**src/rtl/i2s_master.sv**
```systemverilog
// ---------------------------------------------------------------------------
// i2s_master
//
// I2S master transmitter and link timing generator. Derives BCK and LRCK from
// the system clock and shifts out 16-bit left/right samples MSB-first in
// standard I2S format. SDATA lags LRCK by one BCK. Once per frame a one-cycle
// request strobe tells the upstream mixer when its samples are captured.
//
// Parameters
//   DIV    system clocks per BCK half-period (>= 2). The BCK period is 2*DIV
//          clocks and the frame period is 64*DIV clocks.
//
// Ports
//   clock  in   1  system clock, sole clock domain
//   reset  in   1  synchronous, active-high reset
//   left   in  16  left sample, captured only in the cycle where req is high
//   right  in  16  right sample, captured only in the cycle where req is high
//   req    out  1  one-cycle strobe: left/right are captured at the clock edge
//                  that ends this cycle, which is also the edge where LRCK
//                  falls into slot 0
//   i2s    out  3  {SDATA, LRCK, BCK}. All three bits come straight from flops,
//                  and the order matches the I2S receiver for loopback.
// ---------------------------------------------------------------------------
module i2s_master #(
  parameter int DIV = 4
) (
  input  logic        clock,
  input  logic        reset,
  input  logic [15:0] left,
  input  logic [15:0] right,
  output logic        req,
  output logic [2:0]  i2s
);

  localparam int              HC_W    = (DIV > 2) ? $clog2(DIV) : 1;
  localparam logic [HC_W-1:0] HC_LAST = HC_W'(DIV - 1);

  // Registered state and its next-state values.
  logic [HC_W-1:0] hc_q,    hc_d;     // half-period counter, 0..DIV-1
  logic            bck_q,   bck_d;    // bit clock
  logic [4:0]      bc_q,    bc_d;     // slot counter; bc_q[4] is LRCK
  logic            sdata_q, sdata_d;  // serial data
  logic [31:0]     sr_q,    sr_d;     // {left, right} shift register

  // Timing decodes.
  logic half_end;    // last clock of a BCK half-period
  logic fe;          // this clock edge takes BCK from 1 to 0
  logic frame_wrap;  // falling edge that enters slot 0

  assign half_end   = (hc_q == HC_LAST);
  assign fe         = half_end & bck_q;
  assign frame_wrap = fe & (bc_q == 5'd31);

  // ---------------------------------------------------------------------------
  // Next-state logic
  // ---------------------------------------------------------------------------
  // NOTE: every signal written here gets a default value first. This way no
  // path leaves it unassigned, and no latch is inferred.
  always_comb begin
    hc_d    = hc_q + HC_W'(1);
    bck_d   = bck_q;
    bc_d    = bc_q;
    sdata_d = sdata_q;
    sr_d    = sr_q;

    if (half_end) begin
      hc_d  = '0;
      bck_d = ~bck_q;
    end

    // All link events happen on the BCK falling transition. SDATA takes the
    // bit that was at the top of sr before this edge, so it trails the slot
    // boundary by exactly one BCK. That one-BCK lag is the I2S data delay.
    if (fe) begin
      bc_d    = bc_q + 5'd1;
      sdata_d = sr_q[31];
      if (frame_wrap) begin
        sr_d = {left, right};
      end else begin
        sr_d = {sr_q[30:0], 1'b0};
      end
    end
  end

  // ---------------------------------------------------------------------------
  // State register
  // ---------------------------------------------------------------------------
  // NOTE: sequential state uses non-blocking assignments. Every flop then
  // samples pre-edge values, independent of statement order.
  always_ff @(posedge clock) begin
    if (reset) begin
      // bc starts at 31 so that LRCK idles high. The first falling edge then
      // wraps into slot 0 and issues the first request.
      hc_q    <= '0;
      bck_q   <= 1'b0;
      bc_q    <= 5'd31;
      sdata_q <= 1'b0;
      // NOTE: the shift register is reset along with the control state. The
      // bit sent in slot 0 of the first frame is then a defined 0, not X.
      sr_q    <= '0;
    end else begin
      hc_q    <= hc_d;
      bck_q   <= bck_d;
      bc_q    <= bc_d;
      sdata_q <= sdata_d;
      sr_q    <= sr_d;
    end
  end

  // ---------------------------------------------------------------------------
  // Outputs
  // ---------------------------------------------------------------------------
  // req is decoded from flops. It is high in exactly the cycle whose closing
  // edge loads sr, so upstream only has to hold left/right valid while req is
  // high. It is masked during reset because that edge loads nothing.
  assign req = frame_wrap & ~reset;

  assign i2s = {sdata_q, bc_q[4], bck_q};

endmodule

```
**config.mk**
```make
export PLATFORM = ihp-sg13g2
export DESIGN_NAME = i2s_master
export DESIGN_NICKNAME = d
export VERILOG_FILES = /design/src/rtl/i2s_master.sv
export SDC_FILE = /design/constraint.sdc
export NUM_CORES = 1
export LEC_CHECK = 0
export BUFFER_PORTS_ARGS = -buffer_cell sg13g2_buf_2
export CORE_MARGIN = 20
export CORE_UTILIZATION = 45
export CTS_CLUSTER_SIZE = 4
export DETAILED_ROUTE_END_ITERATION = 10
export GPL_TIMING_DRIVEN = 0
export PLACE_DENSITY_LB_ADDON = 0.12
export REMOVE_ABC_BUFFERS = 1
export SYNTH_ARGS = -nofsm -noshare
export SYNTH_HDL_FRONTEND = slang
export SYNTH_SLANG_ARGS = --single-unit
```
**constraint.sdc**
```tcl
create_clock -name clock -period 2.7 [get_ports clock]
set_clock_uncertainty 0.2 [all_clocks]
set_input_delay 0.135 -clock clock [delete_from_list [all_inputs] [get_ports clock]]
set_output_delay 0.135 -clock clock [all_outputs]
set_load 0.05 [all_outputs]
```
==> flow_metrics.env, run 1 <==
export IMPL_worst_slew_pin_slew_ps=213
export IMPL_worstPathRequired_ps=2370
export IMPL_drv_fanout=0
export IMPL_synth_area_mux_share=0.00885
export IMPL_io_pin_count=38
export IMPL_die_y_um=135
export IMPL_ctsResizeCount=0
export IMPL_drt_iter0_drc=91
export IMPL_port_buffers=37
export IMPL_numCtsBuffers=9
export IMPL_route_vias_total=2085
export IMPL_grt_antenna_before_repair=0
export IMPL_syn_inst=262
export IMPL_rsz0062_at_grt="false"
export IMPL_criticalPathCategory="register to output port"
export IMPL_hold_viol=0
export IMPL_synth_comb_area_leader="compound AO/OA/AOI/OAI gates"
export IMPL_fillers=483
export IMPL_slew_limit_headroom=0.915
export IMPL_drv_slew=0
export IMPL_p_clk_frac=0.235
export IMPL_p_leak_nw=247
export IMPL_die_area_um2=18300
export IMPL_dp_hpwl_um=6100
export IMPL_seq_area_frac_synth=0.490
export IMPL_core_rowCount=24
export IMPL_p_per_area_nw_per_um2=232
export IMPL_core_um2=8620
export IMPL_cts_tree="done"
export IMPL_gr_total_overflow=0
export IMPL_synthSimpleGateAreaFrac=0.120
export IMPL_synth_compound_area_frac=0.286
export IMPL_timing_final_ws_setup_ps=1150
export IMPL_final_antenna_net_count=0
export IMPL_drcViolationCount=0
export IMPL_pwr_share_seq=0.700
export IMPL_period_needed_ps=1550
export IMPL_clk_latency_ps=230
export IMPL_metal3_usage=0.107
export IMPL_post_place_ws_ps=1300
export IMPL_wl_per_cell_um=21.6
export IMPL_critPathLaunchType="register"
export IMPL_well_tap_count=0
export IMPL_grt_max_degree=9
export IMPL_chipWidth_um=135
export IMPL_cts_setup_buffers=0
export IMPL_n_antenna_cell=0
export IMPL_yosys_warnings=1
export IMPL_drtPass1Iterations=4
export IMPL_areaGrowthSynthToFinish_pct=23.6
export IMPL_grt_busiest_layer="Metal2"
export IMPL_routed_via_density=5.55
export IMPL_clkSinkCount=41
export IMPL_ys_seq_elements=41
export IMPL_cap_viol_max_count=0
export IMPL_cts_max_level=3
export IMPL_power_switching_mw=0.187
export IMPL_ir_worst_vdd_mv=1.90
export IMPL_cts_root_buf="buf_4"
export IMPL_p_int_mw=0.988
export IMPL_hp_class="primary input to register"
export IMPL_grt_usage=0.0637
export IMPL_nNetsFinal=405
export IMPL_grt_pass1_wl_um=12900
export IMPL_path_max_fanout=5
export IMPL_finalWirelength_um=8120
export IMPL_fin_crit_sh=0.576
export IMPL_netlist_area_um2=4100
export IMPL_grt_use_metal4=0
export IMPL_yosys_most_used_dff="dfrbpq_1"
export IMPL_setup_viol_count_final=0
export IMPL_fin_tns_setup_ps=0
export IMPL_grt_pass1_vias=2196
export IMPL_max_freq_mhz=643
export IMPL_gp_congestion=0.490
export IMPL_synth_cell_type_count=23
export IMPL_status="finished, final reports clean"
export IMPL_path_clk_slew_ps=40
export IMPL_comb_power_share=0.065
export IMPL_initial_core_util=0.475
export IMPL_cp_arrival_ps=1220
export IMPL_synth_xor_area_share=0.0106
export IMPL_drive_above_1_share=0.128
export IMPL_critPathCaptureType="output port"
export IMPL_swShare=0.159
export IMPL_metal2_usage=0.153
export IMPL_syn_avg_cell_area_um2=15.6
export IMPL_hold_slack_ps=1.15
export IMPL_clk_path_buf_depth=2
## per-stage QoR
stage | instances | utilization | power (mW) | area, µm²
finish | 376 | 0.588 | 1.18 | 5070
global placement | 309 | 0.511 | 0.891 | 4400
floorplan | 272 | - | 0.866 | 4070
detailed placement | 346 | 0.542 | 0.896 | 4670
CTS | 376 | 0.588 | 1.18 | 5070
global route | 376 | 0.588 | 1.21 | 5070
## registers in the layout, indices dropped and copies added, names as in the netlist
register,flops
bc_q,5
bck_q,1
hc_q,2
sdata_q,1
sr_q,32
## worst paths after layout
kind,from,end,slack (ps),depth (start not counted)
setup / recovery,bc_q[4],req,1150,6
hold / removal,left[2],sr_q[18],1,4
setup reg to reg,hc_q[0],sr_q[0],1300,5
hold reg to reg,sr_q[12],sr_q[13],100,2
## routing by layer
layer,wire length [µm],up-vias
Metal1,-,1127
Metal2,4310,936
Metal5,0,-
Metal3,3730,22
Metal4,80,0
## synth_stat cells, drive strengths merged, types with 2 or more instances
cell	instances	area share
dfrbpq	41	0.49
o21ai	63	0.14
nor2	3	0.0053
xor2	2	0.0071
buf	30	0.079
and3	2	0.0062
inv	2	0.0035
a21oi	65	0.14
nand4	4	0.011
and2	32	0.071
nand2	8	0.014
mux2	2	0.0089
## final cells by class
| class | instances | area, µm² | share of cell area |
|---|---|---|---|
| tie | 41 | 298 | 0.0587 |
| clock buffer | 9 | 131 | 0.0258 |
| timing repair buffer | 88 | 833 | 0.164 |
| inverter | 2 | 14.5 | 0.00286 |
| multi-input combinational | 188 | 1750 | 0.344 |
| clock inverter | 7 | 38.1 | 0.00752 |
| sequential | 41 | 2010 | 0.396 |
## power groups by stage
stage	combinational (mW)	clock, mW	sequential (mW)
2_1_floorplan	0.0315	0	0.834
3_3_place_gp	0.0567	0	0.834
3_5_place_dp	0.0628	0	0.834
4_1_cts	0.0753	0.283	0.823
5_1_grt	0.0835	0.307	0.822
6_report	0.0762	0.276	0.823
## cells in the final DEF, fill, tap and decap left out, drive strengths merged, types with 2 or more instances in the layout
cell type,count
and3,2
nand2,8
dlygate4sd3,14
nand4,4
a21oi,65
buf,83
inv,9
tiehi,41
and2,32
mux2,2
xor2,2
o21ai,63
dfrbpq,41
nor2,3
## critical path, stage by stage (launching register included)
cell and delay [ps]:
dfrbpq_1 180, buf_1 120, buf_1 170, inv_2 60, buf_1 120, nor4_1 160, buf_2 190
## kinds of logic (layout without fill, tap and decap cells)
| group | after synthesis | after routing |
|---|---|---|
| AND/OR/NAND/NOR | 54 | 54 |
| flip-flops | 41 | 41 |
| buffers and inverters | 32 | 106 |
| AO/OA/AOI/OAI | 129 | 129 |
| other | 1 | 41 |
| XOR/XNOR | 3 | 3 |
| multiplexers | 2 | 2 |
## what timing repair did
item,4_1_cts,5_1_grt
hold endpoints to repair,14,0
hold buffers,14,0
setup endpoints to repair,0,0
(Power assumes the default switching activity.)
==> inputs of run 2 (changes only) <==
==> constraint.sdc (replaced) <==
create_clock -name clock -period 1.45 [get_ports clock]
set_clock_uncertainty 0.2 [all_clocks]
set_input_delay 0.0725 -clock clock [delete_from_list [all_inputs] [get_ports clock]]
set_output_delay 0.0725 -clock clock [all_outputs]
set_load 0.05 [all_outputs]
==> run 2 against run 1 <==
  * Final cell count increased by 5.1%
  * Combinational power increased by 130%
  * Via count increased by 4.0%
  * Sequential power increased by 86%
  * Global-route usage increased by 0.19 points
  * Clock power increased by 87%
  * Largest cell class unchanged
==> flow_metrics.env, run 2 (synthesis gave the netlist of run 1 again) <==
export IMPL_drcViolationCount=0
export IMPL_top_regs="sr_q (32), bc_q (5), hc_q (2)"
export IMPL_grt_usage=0.0656
export IMPL_grt_max_degree=9
export IMPL_critPathLaunchType="primary input"
export IMPL_hold_viol=0
export IMPL_critPathTopFamily="buffers and inverters"
export IMPL_hold_start="sr_q[12]"
export IMPL_hold_slack_ps=99.9
export IMPL_core_um2=8620
export IMPL_well_tap_count=0
export IMPL_grt_pass1_vias=2258
export IMPL_timing_final_ws_setup_ps=63.3
export IMPL_drtPass1Iterations=4
export IMPL_crit_start="reset"
export IMPL_dp_cells=346
export IMPL_gr_total_overflow=0
export IMPL_drv_fanout=0
export IMPL_n_antenna_cell=0
export IMPL_top_register="sr_q"
export IMPL_clkSinkCount=41
export IMPL_areaGrowthSynthToFinish_pct=31.6
export IMPL_cts_root_buf="buf_4"
export IMPL_timing_rr_end="sr_q[0]"
export IMPL_chipWidth_um=135
export IMPL_worst_path_stages=8
export IMPL_numCtsBuffers=9
export IMPL_largest_reg_flops=32
export IMPL_wl_per_cell_um=21.3
export IMPL_dpl_cell_area_um2=4670
export IMPL_period_needed_ps=1390
export IMPL_reg2reg_depth=5
export IMPL_ir_worst_vdd_mv=3.28
export IMPL_worstPathRequired_ps=1350
export IMPL_final_antenna_net_count=0
export IMPL_cts_tree="done"
export IMPL_route_vias_total=2168
export IMPL_worst_path_max_delay_cell="dlygate4sd3_1"
export IMPL_dp_hpwl_um=6100
export IMPL_core_rowCount=24
export IMPL_drt_iter0_drc=110
export IMPL_slew_limit_headroom=0.924
export IMPL_initial_core_util=0.475
export IMPL_r2r_start="hc_q[0]"
export IMPL_hp_class="register to register"
export IMPL_p_per_area_nw_per_um2=412
export IMPL_fin_tns_setup_ps=0
export IMPL_io_pin_count=38
export IMPL_critPathCaptureType="register"
export IMPL_clk_latency_ps=230
export IMPL_finalWirelength_um=8390
export IMPL_grt_pass1_wl_um=13400
export IMPL_die_y_um=135
export IMPL_p_total_mw=2.22
export IMPL_path_clk_slew_ps=40
export IMPL_die_area_um2=18300
export IMPL_fin_area_um2=5390
export IMPL_p_leak_nw=235
export IMPL_utilization=0.626
export IMPL_status="finished, final reports clean"
export IMPL_routed_via_density=5.49
export IMPL_nNetsFinal=424
export IMPL_path_common_cell="buf_1"
export IMPL_r2r_slack_ps=100
export IMPL_path_max_fanout=8
export IMPL_port_buffers=37
export IMPL_cap_viol_max_count=0
export IMPL_setup_viol_count_final=0
export IMPL_layout_common_cells="a21oi_1 (65), o21ai_1 (63), tiehi (41), buf_2 (41), dfrbpq_1 (40)"
export IMPL_drive_above_1_share=0.137
export IMPL_fin_crit_sh=0.956
export IMPL_crit_path_end="sr_q[7]"
export IMPL_criticalPathCategory="primary input to register"
export IMPL_worst_slew_pin_slew_ps=191
export IMPL_mostFrequentLayoutCell="a21oi_1"
export IMPL_post_place_ws_ps=49.2
export IMPL_crit_chain="dlygate4sd3_1 > buf_2 > buf_1 > inv_2 > buf_1 > buf_1 > o21ai_1 > a21oi_1"
export IMPL_cp_buffers_inverters=6
export IMPL_cp_arrival_ps=1280
export IMPL_gp_congestion=0.490
export IMPL_drv_slew=0
export IMPL_cts_max_level=3
export IMPL_clk_path_buf_depth=2
export IMPL_grt_antenna_before_repair=0
export IMPL_slowest_delay_ps=360
export IMPL_fillers=453
export IMPL_instances_no_fill=395
export IMPL_max_freq_mhz=721
run 2: changes by cell type in the layout (fill, tap and decap cells not counted):
cell and change:
buf_1 -5, dfrbpq_1 -1, dlygate4sd3_1 +19, dfrbpq_2 +1, buf_4 +1, buf_2 +4
run 2: worst min path at each step:
| stage | end | cells after the start | slack (ps) |
|---|---|---|---|
| 2_1_floorplan | sdata_q | 1 | -70 |
| 3_3_place_gp | sr_q[0] | 3 | 60 |
| 3_5_place_dp | sr_q[0] | 3 | 70 |
| 4_1_cts | sr_q[25] | 2 | 100 |
| 5_1_grt | sr_q[25] | 2 | 110 |
| 6_report | sr_q[13] | 2 | 100 |
run 2: cell type report:
class	count	area (µm²)	area share
clock buffer	9	131	0.0242
clock inverter	7	38.1	0.00706
inverter	2	14.5	0.00269
multi-input combinational	188	1750	0.324
sequential	41	2010	0.373
tie	41	298	0.0552
timing repair buffer	107	1160	0.215
run 2: where the power goes:
part	switching, mW	internal [mW]
sequential	0.00908	1.52
combinational	0.0725	0.102
clock	0.272	0.243
total	0.353	1.87
run 2: worst min-delay path: stages (launching register included):
cell and delay (ps):
dfrbpq_1 180, o21ai_1 40, a21oi_1 50
run 2: per-layer routing:
layer	global-route usage	vias to the layer above	routed length, µm
Metal4	0	0	140
Metal2	0.162	970	4440
Metal3	0.107	34	3810
Metal5	0	-	0
Metal1	-	1164	-
run 2: what timing repair did:
| action | CTS | global route |
|---|---|---|
| setup buffers | 2 | 0 |
| endpoints found under the hold margin | 37 | 0 |
| pin swaps | 1 | 1 |
| setup endpoints to repair | 1 | 15 |
| resized for setup | 1 | 6 |
| hold buffers | 33 | 0 |
| gates cloned | 0 | 0 |
==> inputs of run 3 (changes only) <==
--- a/config.mk
+++ b/config.mk
@@ -7,7 +7,7 @@
 export LEC_CHECK = 0
 export BUFFER_PORTS_ARGS = -buffer_cell sg13g2_buf_2
 export CORE_MARGIN = 20
-export CORE_UTILIZATION = 45
+export CORE_UTILIZATION = 25
 export CTS_CLUSTER_SIZE = 4
 export DETAILED_ROUTE_END_ITERATION = 10
 export GPL_TIMING_DRIVEN = 0
==> run 3 against run 2 <==
  * Utilization down 28 points
  * Register-to-register slack worse by 20 ps
  * Largest power group unchanged
  * Routed wire length up 11%
  * Non-clock buffer count up 5
  * Via count down 4.2%
==> flow_metrics.env, run 3 (synthesis gave the netlist of run 1 again) <==
export IMPL_dp_hpwl_um=6950
export IMPL_slew_limit_headroom=0.919
export IMPL_route_vias_total=2076
export IMPL_worstPathRequired_ps=1370
export IMPL_core_um2=15900
export IMPL_fin_crit_sh=0.945
export IMPL_fin_area_um2=5500
export IMPL_die_y_um=168
export IMPL_gr_total_overflow=0
export IMPL_hold_viol=0
export IMPL_chipWidth_um=168
export IMPL_drive_above_1_share=0.165
export IMPL_mostFrequentLayoutCell="a21oi_1"
export IMPL_cts_max_level=3
export IMPL_clkSinkCount=41
export IMPL_nNetsFinal=429
export IMPL_fillers=1081
export IMPL_layout_common_cells="a21oi_1 (65), o21ai_1 (63), buf_2 (42)"
export IMPL_grt_usage=0.0467
export IMPL_gp_congestion=0.482
export IMPL_criticalPathCategory="register to register"
export IMPL_cts_tree="done"
export IMPL_critPathCaptureType="register"
export IMPL_die_area_um2=28200
export IMPL_hp_class="primary input to register"
export IMPL_well_tap_count=0
export IMPL_numCtsBuffers=9
export IMPL_status="finished, final reports clean"
export IMPL_worst_slew_pin_slew_ps=203
export IMPL_core_rowCount=33
export IMPL_rsz0062_at_grt="false"
export IMPL_grt_antenna_before_repair=0
export IMPL_ir_worst_vdd_mv=3.50
export IMPL_drv_fanout=0
export IMPL_cap_viol_max_count=0
export IMPL_grt_max_degree=9
export IMPL_io_pin_count=38
export IMPL_clk_path_buf_depth=2
export IMPL_path_clk_slew_ps=50
export IMPL_grt_pass1_wl_um=14600
export IMPL_p_leak_nw=671
export IMPL_setup_viol_count_final=0
export IMPL_final_antenna_net_count=0
export IMPL_r2r_slack_ps=80
export IMPL_cts_root_buf="buf_4"
export IMPL_n_antenna_cell=0
export IMPL_top_register="sr_q"
export IMPL_p_per_area_nw_per_um2=407
export IMPL_port_buffers=37
export IMPL_period_needed_ps=1370
export IMPL_dpl_cell_area_um2=4680
export IMPL_drtPass1Iterations=4
export IMPL_clk_latency_ps=230
export IMPL_routed_via_density=5.19
export IMPL_max_freq_mhz=730
export IMPL_fin_tns_setup_ps=0
export IMPL_cp_arrival_ps=1290
export IMPL_grt_pass1_vias=2351
export IMPL_path_max_fanout=8
export IMPL_drv_slew=0
export IMPL_wl_per_cell_um=23.2
export IMPL_top_regs="sr_q (32), bc_q (5), hc_q (2)"
export IMPL_largest_reg_flops=32
export IMPL_critPathLaunchType="register"
export IMPL_drcViolationCount=0
export IMPL_drt_iter0_drc=78
export IMPL_initial_core_util=0.257
export IMPL_areaGrowthSynthToFinish_pct=34.1
export IMPL_finalWirelength_um=9300
[run 3: per-stage QoR]
| stage | setup WS, ps | utilization | hold WS (ps) | power (mW) | instances |
|---|---|---|---|---|---|
| 2_1_floorplan | -905 | - | -74.8 | 1.61 | 272 |
| 3_3_place_gp | -1230 | 0.276 | 63.2 | 1.66 | 309 |
| 3_5_place_dp | -161 | 0.294 | 71.8 | 1.67 | 348 |
| 4_1_cts | 4.02 | 0.343 | 81.5 | 2.26 | 398 |
| 5_1_grt | 6.22 | 0.345 | 102 | 2.32 | 400 |
| 6_report | 79.3 | 0.345 | 81.6 | 2.24 | 400 |
[run 3: critical path: stages, from the launching register on]
cell      delay, ps
dfrbpq_2        220
and3_1          130
buf_1           110
buf_4           150
buf_4           130
and3_1          160
mux2_1          160
[run 3: cell type report]
class	instances	area, µm²	share of cell area
Tie cell	41	298	0.0541
Inverter	2	14.5	0.00264
Clock inverter	7	38.1	0.00693
Clock buffer	9	131	0.0238
Sequential cell	41	2020	0.368
Timing Repair Buffer	112	1240	0.225
Multi-Input combinational cell	188	1760	0.320
[run 3: power by group]
part | switching, mW | total [mW] | internal (mW)
logic | 0.0740 | 0.177 | 0.103
registers | 0.00897 | 1.54 | 1.53
clock network | 0.281 | 0.524 | 0.243
total | 0.364 | 2.24 | 1.87
[run 3: final timing paths]
kind / startpoint / endpoint / cells past startpoint
max: hc_q[0] / bc_q[3] / 6
min: reset / sr_q[22] / 6
max reg2reg: hc_q[0] / bc_q[3] / 6
min reg2reg: hc_q[0] / hc_q[0] / 1
[run 3: repair_timing]
item / in CTS / in global routing
resized for setup: 12 / 11
endpoints found under the setup margin: 4 / 15
pin swaps: 1 / 3
endpoints found under the hold margin: 38 / 0
hold buffers: 34 / 0
setup buffers: 1 / 2
[run 3: per-layer routing]
metal	track usage	up-vias	wire length (µm)
Metal1	-	1180	-
Metal2	0.118	882	5050
Metal3	0.0737	14	4100
Metal4	0	0	150
Metal5	0	-	0
